$ cat src/rtl/wb_daq_channel_dma_if.sv
// Wishbone classic write bus between the DAQ channel DMA (master) and memory (slave).
interface wb_daq_channel_dma_if #(
    parameter int dw = 32,
    parameter int aw = 32
);
    logic [aw-1:0] wb_m_adr_o;
    logic [dw-1:0] wb_m_dat_o;
    logic [3:0]    wb_m_sel_o;
    logic          wb_m_we_o;
    logic          wb_m_cyc_o;
    logic          wb_m_stb_o;
    logic          wb_m_ack_i;
    logic          wb_m_err_i;

    modport master (
        output wb_m_adr_o, wb_m_dat_o, wb_m_sel_o, wb_m_we_o, wb_m_cyc_o, wb_m_stb_o,
        input  wb_m_ack_i, wb_m_err_i
    );

    modport slave (
        input  wb_m_adr_o, wb_m_dat_o, wb_m_sel_o, wb_m_we_o, wb_m_cyc_o, wb_m_stb_o,
        output wb_m_ack_i, wb_m_err_i
    );
endinterface

$ cat src/rtl/wb_daq_channel_dma.sv
// DAQ channel DMA: buffers front-end samples in a small FIFO and writes them
// word by word to a memory buffer through a Wishbone classic master port.
module wb_daq_channel_dma #(
    parameter int dw      = 32,
    parameter int aw      = 32,
    parameter int FIFO_AW = 3
) (
    input  logic                 wb_clk,
    input  logic                 wb_rst_n,
    input  logic [31:0]          daq_channel_control_reg,
    input  logic [31:0]          daq_channel_address_reg,
    output logic [31:0]          daq_channel_status_reg,
    input  logic [dw-1:0]        sample_data,
    input  logic                 sample_valid,
    wb_daq_channel_dma_if.master wb_m,
    output logic                 interrupt
);
    localparam int DEPTH = 1 << FIFO_AW;

    typedef enum logic [2:0] {S_IDLE, S_WAIT, S_WRITE, S_DONE, S_ERROR} state_t;

    logic          enable, continuous, irq_en;
    logic [15:0]   length;
    logic [aw-1:0] base_addr;
    logic          unused_ctrl;

    assign enable      = daq_channel_control_reg[0];
    assign continuous  = daq_channel_control_reg[1];
    assign irq_en      = daq_channel_control_reg[2];
    assign length      = daq_channel_control_reg[31:16];
    assign base_addr   = aw'(daq_channel_address_reg);
    assign unused_ctrl = ^daq_channel_control_reg[15:3];

    state_t             state_q, state_d;
    logic               en_q, en_d;
    logic [aw-1:0]      cur_addr_q, cur_addr_d;
    logic [dw-1:0]      dat_q, dat_d;
    logic               cyc_q, cyc_d;
    logic [15:0]        count_q, count_d;
    logic [15:0]        words_q, words_d;
    logic               done_q, done_d;
    logic               ovf_q, ovf_d;
    logic               berr_q, berr_d;
    logic               irq_q, irq_d;
    logic [31:0]        status_q, status_d;
    logic [FIFO_AW-1:0] wr_ptr_q, wr_ptr_d, rd_ptr_q, rd_ptr_d;
    logic [FIFO_AW:0]   level_q, level_d;
    logic [dw-1:0]      mem [DEPTH];

    logic       fifo_full, fifo_empty;
    logic       push, pop, flush;
    logic [3:0] level_sat;

    assign fifo_full  = (level_q == (FIFO_AW+1)'(DEPTH));
    assign fifo_empty = (level_q == '0);
    assign level_sat  = (32'(level_q) > 32'd15) ? 4'hF : 4'(level_q);

    // NOTE: every variable written here gets a default first, so no path can infer a latch.
    always_comb begin
        state_d    = state_q;
        en_d       = enable;
        cur_addr_d = cur_addr_q;
        dat_d      = dat_q;
        cyc_d      = cyc_q;
        count_d    = count_q;
        words_d    = words_q;
        done_d     = done_q;
        ovf_d      = ovf_q;
        berr_d     = berr_q;
        irq_d      = 1'b0;
        pop        = 1'b0;

        unique case (state_q)
            S_IDLE: begin
                if (enable && !en_q) begin
                    cur_addr_d = base_addr;
                    count_d    = '0;
                    words_d    = '0;
                    done_d     = 1'b0;
                    ovf_d      = 1'b0;
                    berr_d     = 1'b0;
                    if (length == '0) begin
                        state_d = S_DONE;
                        done_d  = 1'b1;
                        irq_d   = irq_en;
                    end else begin
                        state_d = S_WAIT;
                    end
                end
            end
            S_WAIT: begin
                if (!enable) begin
                    state_d = S_IDLE;
                end else if (!fifo_empty) begin
                    pop     = 1'b1;
                    dat_d   = mem[rd_ptr_q];
                    state_d = S_WRITE;
                end
            end
            S_WRITE: begin
                // First WRITE cycle is bus setup; the strobe rises one edge after the pop.
                if (!cyc_q) begin
                    if (!enable) state_d = S_IDLE;
                    else         cyc_d   = 1'b1;
                end else if (wb_m.wb_m_err_i) begin
                    cyc_d   = 1'b0;
                    berr_d  = 1'b1;
                    irq_d   = irq_en;
                    state_d = enable ? S_ERROR : S_IDLE;
                end else if (wb_m.wb_m_ack_i) begin
                    cyc_d      = 1'b0;
                    cur_addr_d = cur_addr_q + aw'(4);
                    count_d    = count_q + 16'd1;
                    words_d    = words_q + 16'd1;
                    if (!enable) begin
                        state_d = S_IDLE;
                    end else if (count_q + 16'd1 == length) begin
                        irq_d = irq_en;
                        if (continuous) begin
                            cur_addr_d = base_addr;
                            count_d    = '0;
                            state_d    = S_WAIT;
                        end else begin
                            done_d  = 1'b1;
                            state_d = S_DONE;
                        end
                    end else begin
                        state_d = S_WAIT;
                    end
                end
            end
            S_DONE, S_ERROR: begin
                if (!enable) state_d = S_IDLE;
            end
            default: state_d = S_IDLE;
        endcase

        flush = (state_d == S_IDLE) && (state_q != S_IDLE);
        push  = sample_valid && enable && (!fifo_full || pop);
        if (sample_valid && enable && fifo_full && !pop) ovf_d = 1'b1;

        wr_ptr_d = wr_ptr_q + FIFO_AW'(push);
        rd_ptr_d = rd_ptr_q + FIFO_AW'(pop);
        level_d  = level_q + (FIFO_AW+1)'(push) - (FIFO_AW+1)'(pop);
        if (flush) begin
            wr_ptr_d = '0;
            rd_ptr_d = '0;
            level_d  = '0;
        end

        status_d = {words_q, 8'h00, level_sat, berr_q, ovf_q, done_q,
                    (state_q == S_WAIT) || (state_q == S_WRITE)};
    end

    // NOTE: state uses non-blocking assignments so every flop samples pre-edge values.
    always_ff @(posedge wb_clk or negedge wb_rst_n) begin
        if (!wb_rst_n) begin
            state_q    <= S_IDLE;
            en_q       <= 1'b0;
            cur_addr_q <= '0;
            dat_q      <= '0;
            cyc_q      <= 1'b0;
            count_q    <= '0;
            words_q    <= '0;
            done_q     <= 1'b0;
            ovf_q      <= 1'b0;
            berr_q     <= 1'b0;
            irq_q      <= 1'b0;
            status_q   <= '0;
            wr_ptr_q   <= '0;
            rd_ptr_q   <= '0;
            level_q    <= '0;
        end else begin
            state_q    <= state_d;
            en_q       <= en_d;
            cur_addr_q <= cur_addr_d;
            dat_q      <= dat_d;
            cyc_q      <= cyc_d;
            count_q    <= count_d;
            words_q    <= words_d;
            done_q     <= done_d;
            ovf_q      <= ovf_d;
            berr_q     <= berr_d;
            irq_q      <= irq_d;
            status_q   <= status_d;
            wr_ptr_q   <= wr_ptr_d;
            rd_ptr_q   <= rd_ptr_d;
            level_q    <= level_d;
        end
    end

    // NOTE: FIFO storage is not reset; the pointers and level define what is valid.
    always_ff @(posedge wb_clk) begin
        if (push) mem[wr_ptr_q] <= sample_data;
    end

    assign wb_m.wb_m_adr_o = cur_addr_q;
    assign wb_m.wb_m_dat_o = dat_q;
    assign wb_m.wb_m_sel_o = cyc_q ? 4'hF : 4'h0;
    assign wb_m.wb_m_we_o  = cyc_q;
    assign wb_m.wb_m_cyc_o = cyc_q;
    assign wb_m.wb_m_stb_o = cyc_q;

    assign interrupt              = irq_q;
    assign daq_channel_status_reg = status_q;
endmodule

$ cat src/flat_wrapper.sv
// flat-port wrapper written by rule: the top's interface ports become plain ports
module wb_daq_channel_dma_flat 
#(
    parameter int dw      = 32,
    parameter int aw      = 32,
    parameter int FIFO_AW = 3
)
  (wb_clk, wb_rst_n, daq_channel_control_reg, daq_channel_address_reg, daq_channel_status_reg, sample_data, sample_valid, interrupt, wb_m_wb_m_adr_o, wb_m_wb_m_dat_o, wb_m_wb_m_sel_o, wb_m_wb_m_we_o, wb_m_wb_m_cyc_o, wb_m_wb_m_stb_o, wb_m_wb_m_ack_i, wb_m_wb_m_err_i);
  wb_daq_channel_dma_if #(.dw(dw), .aw(aw)) wb_m_i ();
  input  logic wb_clk;
  input  logic wb_rst_n;
  input  logic [31:0] daq_channel_control_reg;
  input  logic [31:0] daq_channel_address_reg;
  output logic [31:0] daq_channel_status_reg;
  input  logic [dw-1:0] sample_data;
  input  logic sample_valid;
  output logic interrupt;
  output wire logic [$bits(wb_m_i.wb_m_adr_o)-1:0] wb_m_wb_m_adr_o;
  output wire logic [$bits(wb_m_i.wb_m_dat_o)-1:0] wb_m_wb_m_dat_o;
  output wire logic [$bits(wb_m_i.wb_m_sel_o)-1:0] wb_m_wb_m_sel_o;
  output wire logic [$bits(wb_m_i.wb_m_we_o)-1:0] wb_m_wb_m_we_o;
  output wire logic [$bits(wb_m_i.wb_m_cyc_o)-1:0] wb_m_wb_m_cyc_o;
  output wire logic [$bits(wb_m_i.wb_m_stb_o)-1:0] wb_m_wb_m_stb_o;
  input wire logic [$bits(wb_m_i.wb_m_ack_i)-1:0] wb_m_wb_m_ack_i;
  input wire logic [$bits(wb_m_i.wb_m_err_i)-1:0] wb_m_wb_m_err_i;
  assign wb_m_wb_m_adr_o = wb_m_i.wb_m_adr_o;
  assign wb_m_wb_m_dat_o = wb_m_i.wb_m_dat_o;
  assign wb_m_wb_m_sel_o = wb_m_i.wb_m_sel_o;
  assign wb_m_wb_m_we_o = wb_m_i.wb_m_we_o;
  assign wb_m_wb_m_cyc_o = wb_m_i.wb_m_cyc_o;
  assign wb_m_wb_m_stb_o = wb_m_i.wb_m_stb_o;
  assign wb_m_i.wb_m_ack_i = wb_m_wb_m_ack_i;
  assign wb_m_i.wb_m_err_i = wb_m_wb_m_err_i;
  wb_daq_channel_dma #(.dw(dw), .aw(aw), .FIFO_AW(FIFO_AW)) u_core (.wb_clk(wb_clk), .wb_rst_n(wb_rst_n), .daq_channel_control_reg(daq_channel_control_reg), .daq_channel_address_reg(daq_channel_address_reg), .daq_channel_status_reg(daq_channel_status_reg), .sample_data(sample_data), .sample_valid(sample_valid), .wb_m(wb_m_i), .interrupt(interrupt));
endmodule
$ cat config.mk
export PLATFORM = ihp-sg13g2
export DESIGN_NAME = wb_daq_channel_dma_flat
export DESIGN_NICKNAME = d
export VERILOG_FILES = /design/src/rtl/wb_daq_channel_dma_if.sv /design/src/rtl/wb_daq_channel_dma.sv /design/src/flat_wrapper.sv
export SDC_FILE = /design/constraint.sdc
export NUM_CORES = 1
export LEC_CHECK = 0
export ABC_AREA = 1
export BUFFER_PORTS_ARGS = -buffer_cell sg13g2_buf_2
export CAP_MARGIN = 20
export CORE_ASPECT_RATIO = 1.25
export CORE_UTILIZATION = 55
export DETAILED_ROUTE_END_ITERATION = 8
export PLACE_DENSITY = 0.89
export REMOVE_ABC_BUFFERS = 1
export SKIP_CTS_REPAIR_TIMING = 1
export SLEW_MARGIN = 20
export SYNTH_ARGS = -nofsm -noshare
export SYNTH_HDL_FRONTEND = slang
export SYNTH_SLANG_ARGS = --single-unit
$ cat constraint.sdc
create_clock -name wb_clk -period 2.8 [get_ports wb_clk]
set_clock_uncertainty 0.05 [all_clocks]
set_input_delay 0.56 -clock wb_clk [delete_from_list [all_inputs] [get_ports wb_clk]]
set_output_delay 0.56 -clock wb_clk [all_outputs]
set_load 0.1 [all_outputs]
; ---- After elaboration in Yosys (flattened, before gate mapping)
; Memory sizes are Yosys's and may differ from the RTL's. A register that Yosys moved wholly into a read port is not among the register bits.
; Index checks and enable logic that the tools add are counted.
[op_classes]
add_sub_neg = 7
eq_ne = 14
n_mux = 69
bitwise_logic = 1
n_reduce_logical = 26
[ops]
columns = cell, count
row1 = 2-to-1 mux 32 bit, 7
row2 = 2-to-1 mux 16 bit, 10
row3 = one-hot mux 16 bit (2 select lines), 2
row4 = one-hot mux 32 bit (2 select lines), 1
row5 = 2-to-1 mux 3 bit, 11
row6 = "adder 16 x 1 -> 16 bit, second input constant", 2
row7 = "adder 32 x 3 -> 32 bit, second input constant", 1
row8 = 2-to-1 mux 1 bit, 29
row9 = == test 16 bit, 1
row10 = logical NOT 16 bit, 1
row11 = one-hot mux 3 bit (4 select lines), 1
row12 = "!= test 2 bit, second input constant", 5
row13 = 2-to-1 mux 4 bit, 2
row14 = AND reduction 8 bit, 1
row15 = adder 3 x 1 -> 3 bit, 2
row16 = "== test 3 x 2 -> 1 bit, second input constant", 2
row17 = logical AND 1 bit, 6
row18 = logical NOT 3 bit, 2
row19 = 2-to-1 mux 2 bit, 3
row20 = "!= test 2 x 1 -> 1 bit, second input constant", 3
row21 = one-hot mux 1 bit (2 select lines), 3
row22 = nonzero test 2 bit, 3
row23 = AND reduction 5 bit, 1
row24 = adder 4 x 1 -> 4 bit, 1
row25 = other kinds (13), 17
[word_totals]
reg_bits = 107
mem_bits_rw = 256
input_bits = 101
output_inout_bits = 104
elab_cells = 132
n_memories = 1
[memory_table]
columns = memory, depth, word_bits, rd, rd_ports_with_merged_regs, write_ports, line
row1 = u_core.mem, 8, 32, 1, 1, 1, wb_daq_channel_dma.sv:48  ; logic [dw-1:0] mem [DEPTH];

; ---- Logic depth before layout (Yosys ltp)
; Gate-level depths: netlist (run 1).
[logic_depth]
word_depth = 11
depth_mapped = 24
mapped_depth_nobuf = 21

; ---- Least setup slack after synthesis (run 1)
; OpenSTA, ideal clock, no wires.
[synth_path]
path_type = reg2reg
start = register u_core.cur_addr_q[3], in the netlist u_core.wb_m.wb_m_adr_o[3]
end = register u_core.cur_addr_q[31], in the netlist u_core.wb_m.wb_m_adr_o[31]
setup_time_ps = 120
arrival_time_ps = 2634
required_ps = 2630
slack_ps = -3
stages_incl_launch_ff = 21
path_buffers = 3
period_less_slack_ps = 2803
path_cell_list = dfrbpq_1 nand2_2 nor3_2 nand4_1 nor3_2 nand4_1 nor3_2 nand4_1 buf_4 nor3_2 nand4_1 buf_4 nor3_2 nand3_1 buf_4 nor3_2 nand2_2 nand2_1 nand3_1 nand2_1 nand2_2
[synth_between]
elab_chain_len = 8
[synth_rtl]
columns = item, line
row1 = "start, declared", wb_daq_channel_dma.sv:36  ; logic [aw-1:0] cur_addr_q, cur_addr_d;
row2 = "start signal, assigned", wb_daq_channel_dma.sv:176  ; cur_addr_q <= cur_addr_d;
row3 = adder 32 x 3 -> 32 bit (*), wb_daq_channel_dma.sv:112  ; cur_addr_d = cur_addr_q + aw'(4);
row4 = 2-to-1 mux 32 bit, wb_daq_channel_dma.sv:119  ; if (continuous) begin
row5 = 2-to-1 mux 32 bit, wb_daq_channel_dma.sv:117  ; end else if (count_q + 16'd1 == length) begin
row6 = 2-to-1 mux 32 bit (*), wb_daq_channel_dma.sv:115  ; if (!enable) begin
row7 = 2-to-1 mux 32 bit (*), wb_daq_channel_dma.sv:110  ; end else if (wb_m.wb_m_ack_i) begin
row8 = 2-to-1 mux 32 bit (*), wb_daq_channel_dma.sv:105  ; end else if (wb_m.wb_m_err_i) begin
row9 = 2-to-1 mux 32 bit (*), wb_daq_channel_dma.sv:102  ; if (!cyc_q) begin
row10 = one-hot mux 32 bit (2 select lines) (*), wb_daq_channel_dma.sv:73  ; unique case (state_q)
; Every way passes the cells marked *; elsewhere a longest branch is shown, timed or not. The select of a mux whose other input is x is not followed.
; A chain may end at the register's enable or synchronous reset.

; ---- Worst setup path in the final report (run 1)
[layout_path]
start = register u_core.count_q[1]
end = register u_core.cur_addr_q[0], in the netlist u_core.wb_m.wb_m_adr_o[0]
[layout_between]
elab_chain_len = 8
[layout_rtl]
columns = item, line
row1 = "start, declared", wb_daq_channel_dma.sv:39  ; logic [15:0] count_q, count_d;
row2 = "start signal, assigned", wb_daq_channel_dma.sv:179  ; count_q <= count_d;
row3 = adder 16 x 1 -> 16 bit, wb_daq_channel_dma.sv:117
row4 = == test 16 bit, wb_daq_channel_dma.sv:117
row5 = 2-to-1 mux 32 bit, wb_daq_channel_dma.sv:117
row6 = 2-to-1 mux 32 bit, wb_daq_channel_dma.sv:115
row7 = 2-to-1 mux 32 bit, wb_daq_channel_dma.sv:110
row8 = 2-to-1 mux 32 bit, wb_daq_channel_dma.sv:105
row9 = 2-to-1 mux 32 bit, wb_daq_channel_dma.sv:102
row10 = one-hot mux 32 bit (2 select lines), wb_daq_channel_dma.sv:73
; Every way passes these cells. The select of a mux whose other input is x is not followed.

==> results_dict.tcl, run 1 <==
set metrics [dict create \
    arrival_ns 2.79 \
    vias 16600 \
    crit_type "reg2reg" \
    synth_area_mm2 0.0339 \
    wl_per_cell_um 25.2 \
    maxCapViolCount 0 \
    place.port_buffers 183 \
    fin_crit_sh_pct 94.7 \
    crit_path_start_kind "flip-flop" \
    dp_hpwl_mm 51.5 \
    hold_viol_final 0 \
    final_cell_area_mm2 0.0408 \
    combPwrFrac_pct 25.2 \
    numClockSinks 395 \
    nNetsFinal 2845 \
    yosys_warnings 1 \
    die_area_mm2 0.0803 \
    rr_worst_depth 21 \
    largest_reg_flops 256 \
    rows 73 \
    dr.pass1.iters 5 \
    antenna_found_initial 0 \
    grt_max_degree 9 \
    grt_pass1_vias 15900 \
    num_io_pins 205 \
    start_util_pct 55.4 \
    cts_buffers 59 \
    crit_required_ns 2.94 \
    status "completed" \
    power.density_mw_per_mm2 527 \
    drive_above_1_share_pct 10.9 \
    max_freq_mhz 377 \
    avgSynthCellArea_um2 15.6 \
    layout_commonest_cell "o21ai_1" \
    gp_congestion 0.487 \
    sw_frac_of_total_pct 29.7 \
    preCtsSetupSlack_ns 0.0697 \
    tap_cells 0 \
    p_sw_w 0.00637 \
    clock_power_share_pct 22.4 \
    synth.distinct_cells 30 \
    dp.cells 2673 \
    drv_fanout 0 \
    routed_wl_mm 69.3 \
    die_w_um 257 \
    grt-ovfl-total 0 \
    clkSlewWorstSetupHoldPaths_ns 0.03 \
    area_growth_pct 20.3 \
    timing.slew.headroom_pct 82.7 \
    rr_endpoint "u_core.wb_m.wb_m_adr_o[0]$_DFFE_PN0P_" \
    worstMarginPinSlew_ns 0.433 \
    root_buffer "buf_8" \
    p_seq_share_pct 52.5 \
    route.detailed.drc 0 \
    p_leak_nw 1550 \
    endpoint_kind "flip-flop" \
    top_register "u_core.mem" \
    cts_buffer_depth 3 \
    internal_power_w 0.0151 \
    grt_pass1_wl_mm 107 \
    setup_viol 0 \
    finalWorstSetupSlack_ns 0.149 \
    drt-initial-drc-count 1071 \
    hold_depth 0 \
    layout.cells.non_filler 2749 \
    ys_ff_latch 395 \
    holdWs_ns 0.154 \
    htree_levels 3 \
    core_area_mm2 0.0612 \
    hp-class "reg2reg" \
    via_per_inst 6.03 \
    dieHeight_um 313 \
    cts_tree "done" \
    synthCells 2166 \
    drv_slew 0 \
    path_max_fanout 8 \
    reg2reg_from "u_core.count_q[1]$_DFFE_PN0P_" \
    ant_nets 0 \
    min_period_ns 2.65 \
    holdPathEnd "u_core.daq_channel_status_reg[25]$_DFF_PN0_" \
    hold_start "u_core.words_q[9]$_DFFE_PN0P_" \
    reg2reg_slack_ns 0.15 \
    diodes 0 \
    grt_use_total_pct 11.0 \
    final_cell_mix "o21ai_1, dfrbpq_1, nand2_1" \
    clock_latency_ns 0.34 \
    ys_seq_area_share_pct 57.1 \
    vdd_drop_max_uv 9150 \
    place_area_mm2 0.0378 \
]
-- through the flow --
stage	util, %	power (W)	setup TNS (ns)
6_report	66.6	0.0215	0
5_1_grt	66.6	0.0223	-0.169
4_1_cts	66.4	0.0214	0
3_5_place_dp	61.8	0.0166	0
3_3_place_gp	61.8	0.0163	0
2_1_floorplan	-	0.0150	-137.60
-- layer usage --
| layer | wire [um] | GRT usage (%) | share of wire, % | vias up |
|---|---|---|---|---|
| Metal4 | 4460 | 0.674 | 6.4 | 5 |
| Metal2 | 37400 | 29.3 | 54 | 7600 |
| Metal1 | - | - | - | 8281 |
| Metal3 | 27300 | 15.3 | 39 | 689 |
| Metal5 | 78 | 0 | 0.11 | - |
-- final cells by class --
class	count	area, um^2
clock buffers	66	2800
fillers	2823	20400
inverters	285	1570
multi-input cells	1314	11600
flip-flops and latches	395	19400
tie cells	264	1920
repair buffers	425	3560
-- worst max-delay path: stages, from the launching register on --
cell      delay, ns
dfrbpq_1       0.21
nand3_1        0.11
nor2_1         0.09
nand3_1        0.11
nand3b_1       0.19
nor2_2         0.11
nand3_1        0.14
nand2b_2       0.15
nand2b_1       0.13
nor2_2         0.09
nand2_1        0.07
xnor2_1        0.15
nor2_1         0.07
nor3_1         0.12
nand2_1        0.08
inv_1          0.08
nand2_2        0.07
nand2_2        0.07
buf_8          0.10
buf_4          0.12
nand3_1        0.13
o21ai_1        0.07
-- cell usage after synthesis (all sizes together) --
cell type / count / area (um^2)
nand2b: 22 / 200
and2: 4 / 36.3
nand4: 14 / 152
and4: 1 / 14.5
and3: 1 / 12.7
nor3: 26 / 279
nand2: 328 / 2400
inv: 285 / 1560
tiehi: 1 / 7.26
dfrbpq: 395 / 19400
a22oi: 1 / 10.8
nand3: 129 / 1170
buf: 170 / 1420
xnor2: 32 / 464
nand3b: 3 / 38.1
xor2: 7 / 102
a21oi: 170 / 1540
o21ai: 502 / 4550
tielo: 1 / 7.26
a21o: 1 / 12.7
nor2: 59 / 432
nor4: 5 / 54.4
nor2b: 9 / 81.6
-- kinds of logic (layout without fill, tap and decap cells) --
logic type	count (synthesis)	in the layout	share of synthesized area [%]
compound gates	674	674	18.1
simple gates	601	601	14.4
buf+inv	455	776	8.78
flops	395	395	57.1
xor+xnor	39	39	1.67
other cells	2	264	0.0428
-- how the worst max path moves through the flow --
stage	from	end	slack, ns	cells after the start
2_1_floorplan	u_core.wb_m.wb_m_cyc_o$_DFFE_PN0P_	u_core.words_q[15]$_DFFE_PN0P_	-2.08	11
3_3_place_gp	u_core.count_q[1]$_DFFE_PN0P_	u_core.wb_m.wb_m_adr_o[31]$_DFFE_PN0P_	0.20	22
3_5_place_dp	u_core.count_q[1]$_DFFE_PN0P_	u_core.wb_m.wb_m_adr_o[1]$_DFFE_PN0P_	0.07	21
4_1_cts	u_core.count_q[1]$_DFFE_PN0P_	u_core.wb_m.wb_m_adr_o[1]$_DFFE_PN0P_	0.03	21
5_1_grt	u_core.count_q[1]$_DFFE_PN0P_	u_core.wb_m.wb_m_adr_o[20]$_DFFE_PN0P_	-0.03	21
6_report	u_core.count_q[1]$_DFFE_PN0P_	u_core.wb_m.wb_m_adr_o[0]$_DFFE_PN0P_	0.15	21
-- power groups by stage --
stage | Clock, W | Sequential, W | Combinational [W]
final | 0.00480 | 0.0113 | 0.00541
after global placement | 0 | 0.0112 | 0.00505
after CTS | 0.00482 | 0.0113 | 0.00535
after global routing | 0.00502 | 0.0114 | 0.00585
after floorplan | 0 | 0.0129 | 0.00217
after detailed placement | 0 | 0.0113 | 0.00527
Power figures use the tool's default switching activity.
==> run 2: changes to the inputs <==
--- a/config.mk
+++ b/config.mk
@@ -5,7 +5,6 @@
 export SDC_FILE = /design/constraint.sdc
 export NUM_CORES = 1
 export LEC_CHECK = 0
-export ABC_AREA = 1
 export BUFFER_PORTS_ARGS = -buffer_cell sg13g2_buf_2
 export CAP_MARGIN = 20
 export CORE_ASPECT_RATIO = 1.25
@@ -18,3 +17,4 @@
 export SYNTH_ARGS = -nofsm -noshare
 export SYNTH_HDL_FRONTEND = slang
 export SYNTH_SLANG_ARGS = --single-unit
+export TNS_END_PERCENT = 1
==> run 2 against run 1 <==
Maximum frequency rose by 11%. Core utilization is 1.2 points lower. Power fell by 1.8%. Area after synthesis grew 2.5%. Worst hold slack better by 0.0039 ns. Cell area down 0.77%. First-iteration DRC count down 26%. Combinational power about the same. Clock power about the same. Clock-buffer cell count unchanged. Worst setup slack improved by 0.26 ns. Critical path type unchanged.
==> results_dict.tcl, run 2 <==
set metrics [dict create \
    status "completed" \
    grt_use_total_pct 10.2 \
    yosys_warnings 1 \
    gp_congestion 0.575 \
    hold_viol_final 0 \
    grt_pass1_vias 13500 \
    fin_crit_sh_pct 85.5 \
    nFillCells 2656 \
    ys_ff_latch 395 \
    rr_endpoint "u_core.wb_m.wb_m_adr_o[30]$_DFFE_PN0P_" \
    crit_path_end "u_core.wb_m.wb_m_adr_o[30]$_DFFE_PN0P_" \
    drive_above_1_share_pct 13.7 \
    synthMostInstantiatedCell "dfrbpq_1" \
    dieHeight_um 316 \
    dp_hpwl_mm 47.7 \
    min_period_ns 2.39 \
    reg2reg_slack_ns 0.41 \
    ant_nets 0 \
    clkSlewWorstSetupHoldPaths_ns 0.03 \
    synth_area_mm2 0.0348 \
    antenna_found_initial 0 \
    power_w 0.0211 \
    wl_per_cell_um 31.5 \
    cts_buffer_depth 3 \
    clock_latency_ns 0.34 \
    crit_required_ns 2.94 \
    utilization_pct 65.4 \
    cp.depth 11 \
    multiInputGateArea_mm2 0.0132 \
    path_max_fanout 8 \
    num_io_pins 205 \
    endpoint_kind "flip-flop" \
    synth_common_cells "dfrbpq_1, mux2_1, buf_1" \
    hp-class "reg2reg" \
    synth_xor_area_share_pct 1.38 \
    synthTopCellsByArea "dfrbpq_1, mux2_1, mux4_1" \
    synthFlopType "dfrbpq_1" \
    setup_viol 0 \
    cp_num_buf_inv 3 \
    arrival_ns 2.53 \
    critPathLaunch "u_core.count_q[0]$_DFFE_PN0P_" \
    place.port_buffers 183 \
    final_cell_mix "dfrbpq_1, mux2_1, tiehi" \
    synth_comb_area_leader "multiplexers" \
    regArea_mm2 0.0194 \
    power.density_mw_per_mm2 522 \
    synthCells 1587 \
    via_per_inst 6.41 \
    die_area_mm2 0.0821 \
    top_register "u_core.mem" \
    nNetsFinal 2149 \
    drt-initial-drc-count 794 \
    cts_tree "done" \
    tap_cells 0 \
    cp_top_family "simple AND/OR/NAND/NOR gates" \
    die_w_um 260 \
    critical_path.max_stage_delay_ns 0.31 \
    maxCapViolCount 0 \
    timing.slew.headroom_pct 81.9 \
    numClockSinks 395 \
    yosys.area.top_type "dfrbpq_1" \
    crit_type "reg2reg" \
    p_leak_nw 1650 \
    ys_seq_area_share_pct 55.7 \
    rows 73 \
    area_growth_pct 16.4 \
    layout_commonest_cell "dfrbpq_1" \
    crit_slowest_cell "a21oi_1" \
    max_freq_mhz 418 \
    vdd_drop_max_uv 11400 \
    start_util_pct 56.2 \
    synthSimpleGateAreaFrac_pct 10.8 \
    drv_slew 0 \
    grt_pass1_wl_mm 99.6 \
    drv_fanout 0 \
    crit_path_start_kind "flip-flop" \
    rr_worst_depth 11 \
    synth.distinct_cells 36 \
    grt_max_degree 9 \
    route.detailed.drc 0 \
    crit_chain "and3_1 -> buf_1 -> xnor2_1 -> nand3b_1 -> a221oi_1 -> and3_1 -> a21oi_1 -> buf_1 -> buf_1 -> o21ai_1 -> nand3_1" \
    synthMuxAreaShare_pct 21.0 \
    dr.pass1.iters 7 \
    grt-ovfl-total 0 \
    avgSynthCellArea_um2 21.9 \
    synth_top_area_share_pct 55.7 \
    critPathMostFrequentCell "buf_1" \
    cts_buffers 59 \
    routed_wl_mm 64.6 \
    rsz0062_at_grt "no" \
    core_area_mm2 0.0619 \
    htree_levels 3 \
    diodes 0 \
    largest_reg_flops 256 \
    worstMarginPinSlew_ns 0.455 \
    synth-compound-area-share_pct 4.75 \
    vias 13200 \
    reg2reg_from "u_core.count_q[0]$_DFFE_PN0P_" \
    root_buffer "buf_8" \
]
[run 2: worst reg2reg max path: stages (launching register included)]
cell and delay, ns:
dfrbpq_1 0.24, and3_1 0.21, buf_1 0.20, xnor2_1 0.13, nand3b_1 0.12, a221oi_1 0.18
and3_1 0.24, a21oi_1 0.31, buf_1 0.20, buf_1 0.12, o21ai_1 0.09, nand3_1 0.15
[run 2: kinds of logic (layout without fill, tap and decap cells)]
group,Yosys count,after routing
mux,332,332
buf+inv,255,459
simple gates,402,402
other cells,2,264
flops,395,395
compound gates,168,168
xor+xnor,33,33
[run 2: cell type report]
cell class | count | area share [%]
Timing Repair Buffer | 354 | 7.36
Clock buffer | 66 | 6.92
Sequential cell | 395 | 47.8
Inverter | 39 | 0.525
Tie cell | 264 | 4.74
Multi-Input combinational cell | 935 | 32.6
[run 2: power by group]
part / internal (W) / total, W / switching [W]
Clock: 0.00317 / 0.00480 / 0.00163
Combinational: 0.00197 / 0.00540 / 0.00343
Sequential: 0.0101 / 0.0109 / 0.000776
Total: 0.0153 / 0.0211 / 0.00584
[run 2: metrics by stage]
step           std cells  setup WS [ns]  hold WS [ns]  setup TNS (ns)  area (um^2)
5_1_grt             2053          0.252         0.164               0        40400
2_1_floorplan       1633          -1.73         0.143         -168.94        34700
3_5_place_dp        1987          0.311         0.150               0        37600
6_report            2053          0.406         0.157               0        40400
3_3_place_gp        1987          0.387         0.147               0        37600
4_1_cts             2053          0.450         0.156               0        40400
[run 2: per-layer routing]
layer | vias up | GRT usage (%) | wire length (um)
Metal5 | - | 0 | 0
Metal4 | 0 | 0.229 | 2010
Metal3 | 360 | 14.7 | 26900
Metal2 | 6164 | 27.2 | 35700
Metal1 | 6637 | - | -
[run 2: how the worst min path moves through the flow]
stage	end	slack, ns	cells after the start	from
6_report	u_core.daq_channel_status_reg[3]$_DFF_PN0_	0.16	0	u_core.berr_q$_DFFE_PN0P_
5_1_grt	u_core.daq_channel_status_reg[30]$_DFF_PN0_	0.16	0	u_core.words_q[14]$_DFFE_PN0P_
4_1_cts	u_core.daq_channel_status_reg[2]$_DFF_PN0_	0.16	0	u_core.ovf_q$_DFFE_PN0P_
3_5_place_dp	u_core.daq_channel_status_reg[3]$_DFF_PN0_	0.15	0	u_core.berr_q$_DFFE_PN0P_
3_3_place_gp	u_core.daq_channel_status_reg[30]$_DFF_PN0_	0.15	0	u_core.words_q[14]$_DFFE_PN0P_
2_1_floorplan	u_core.daq_channel_status_reg[30]$_DFF_PN0_	0.14	0	u_core.words_q[14]$_DFFE_PN0P_
==> run 3: changes to the inputs <==
--- a/config.mk
+++ b/config.mk
@@ -11,7 +11,6 @@
 export CORE_UTILIZATION = 55
 export DETAILED_ROUTE_END_ITERATION = 8
 export PLACE_DENSITY = 0.89
-export REMOVE_ABC_BUFFERS = 1
 export SKIP_CTS_REPAIR_TIMING = 1
 export SLEW_MARGIN = 20
 export SYNTH_ARGS = -nofsm -noshare
==> run 3 against run 2 <==
Maximum frequency is 1.8% lower. Largest power group unchanged. Clock-buffer cell count stayed put. Sequential cell count stayed put.
==> results_dict.tcl, run 3 (synthesized netlist as in run 2, its figures left out) <==
set metrics [dict create \
    power.density_mw_per_mm2 522 \
    largest_reg_flops 256 \
    cts_tree "done" \
    finalWorstSetupSlack_ns 0.361 \
    min_period_ns 2.44 \
    place.port_buffers 183 \
    nNetsFinal 2140 \
    root_buffer "buf_8" \
    grt_pass1_wl_mm 98.8 \
    htree_levels 3 \
    preCtsSetupSlack_ns 0.385 \
    route.detailed.drc 0 \
    start_util_pct 56.2 \
    crit_type "reg2reg" \
    holdWs_ns 0.154 \
    wl_per_cell_um 31.3 \
    antenna_found_initial 0 \
    core_area_mm2 0.0619 \
    arrival_ns 2.58 \
    rsz0062_at_grt "no" \
    place_area_mm2 0.0377 \
    numClockSinks 395 \
    endpoint_kind "flip-flop" \
    crit_required_ns 2.94 \
    drv_slew 0 \
    setup_viol 0 \
    p_seq_share_pct 51.7 \
    tap_cells 0 \
    clkSlewWorstSetupHoldPaths_ns 0.03 \
    vdd_drop_max_uv 9590 \
    drt-initial-drc-count 846 \
    internal_power_w 0.0153 \
    sw_frac_of_total_pct 27.7 \
    grt_use_total_pct 10.1 \
    combPwrFrac_pct 25.6 \
    p_sw_w 0.00586 \
    rows 73 \
    cp_top_family "simple AND/OR/NAND/NOR gates" \
    final_cell_mix "dfrbpq_1, mux2_1, tiehi" \
    vias 13100 \
    top_register "u_core.mem" \
    grt_max_degree 9 \
    clock_latency_ns 0.34 \
    area_growth_pct 16.5 \
    grt-ovfl-total 0 \
    worstMarginPinSlew_ns 0.476 \
    ant_nets 0 \
    timing.slew.headroom_pct 81.0 \
    dr.pass1.iters 5 \
    die_area_mm2 0.0821 \
    cp_num_buf_inv 3 \
    crit_chain "and3_1 -> buf_1 -> nand4_1 -> xnor2_1 -> nor3_1 -> and3_1 -> a21o_1 -> buf_2 -> buf_1 -> or4_1 -> nand4_1" \
    maxCapViolCount 0 \
    hp-class "reg2reg" \
    die_w_um 260 \
    final_cell_area_mm2 0.0405 \
    num_io_pins 205 \
    diodes 0 \
    grt_pass1_vias 13500 \
    critical_path.max_stage_delay_ns 0.25 \
    drive_above_1_share_pct 14.3 \
    crit_slowest_cell "and3_1" \
    p_leak_nw 1650 \
    via_per_inst 6.42 \
    fin_crit_sh_pct 87.1 \
    cts_buffers 59 \
    dieHeight_um 316 \
    dp_hpwl_mm 47.9 \
    max_freq_mhz 410 \
    hold_viol_final 0 \
    clock_power_share_pct 22.7 \
    gp_congestion 0.569 \
    status "completed" \
    routed_wl_mm 64.0 \
    path_max_fanout 8 \
    crit_path_start_kind "flip-flop" \
    drv_fanout 0 \
    layout_commonest_cell "dfrbpq_1" \
    tns_ns 0 \
    cts_buffer_depth 3 \
]
==> run 3: cell types whose count changed in the layout (fill, tap and decap cells not counted) <==
cell   before  now
buf_1     144  125
buf_2     205  210
buf_4       5    4
buf_8       9   15
==> run 3: final cells by class <==
cell class,count,area (um^2)
inverter,39,212
tie,264,1920
fill,2656,21400
multi-input combinational,935,13200
timing repair buffer,345,3010
clock buffer,66,2800
sequential,395,19400
==> run 3: power groups by stage <==
stage | Sequential [W] | Combinational [W] | Clock (W)
3_5_place_dp | 0.0110 | 0.00533 | 0
3_3_place_gp | 0.0108 | 0.00522 | 0
2_1_floorplan | 0.0122 | 0.00284 | 0
6_report | 0.0109 | 0.00540 | 0.00480
4_1_cts | 0.0109 | 0.00540 | 0.00481
5_1_grt | 0.0111 | 0.00573 | 0.00500
==> run 3: worst reg2reg max path, stage by stage (launching register included) <==
cell	delay [ns]
dfrbpq_1	0.24
and3_1	0.25
buf_1	0.19
nand4_1	0.23
xnor2_1	0.15
nor3_1	0.12
and3_1	0.24
a21o_1	0.22
buf_2	0.16
buf_1	0.18
or4_1	0.14
nand4_1	0.13
==> run 3: through the flow <==
step / util (%) / instances / power, W
floorplan: - / 1849 / 0.0151
global placement: 60.9 / 1978 / 0.0161
detailed placement: 60.9 / 1978 / 0.0163
CTS: 65.4 / 2044 / 0.0211
global route: 65.4 / 2044 / 0.0218
finish: 65.4 / 2044 / 0.0211
==> run 3: worst paths after layout <==
check	startpoint	to	slack, ns	cells after the start
worst min-delay path	u_core.ovf_q$_DFFE_PN0P_	u_core.daq_channel_status_reg[2]$_DFF_PN0_	0.15	0
min in group asynchronous	wb_rst_n	u_core.count_q[5]$_DFFE_PN0P_	0.42	1
max in group asynchronous	wb_rst_n	u_core.wb_m.wb_m_adr_o[27]$_DFFE_PN0P_	1.54	4
worst max-delay path	u_core.count_q[1]$_DFFE_PN0P_	u_core.wb_m.wb_m_adr_o[11]$_DFFE_PN0P_	0.36	11
worst min register to register	u_core.ovf_q$_DFFE_PN0P_	u_core.daq_channel_status_reg[2]$_DFF_PN0_	0.15	0
worst max register to register	u_core.count_q[1]$_DFFE_PN0P_	u_core.wb_m.wb_m_adr_o[11]$_DFFE_PN0P_	0.36	11
==> run 3: layer usage <==
metal	global-route usage (%)	part of all wire [%]	routed length [um]	vias to the layer above
Metal1	-	-	-	6619
Metal2	26.8	55	34900	6130
Metal3	14.9	42	27100	377
Metal4	0.133	3.1	1990	0
Metal5	0	0	0	-
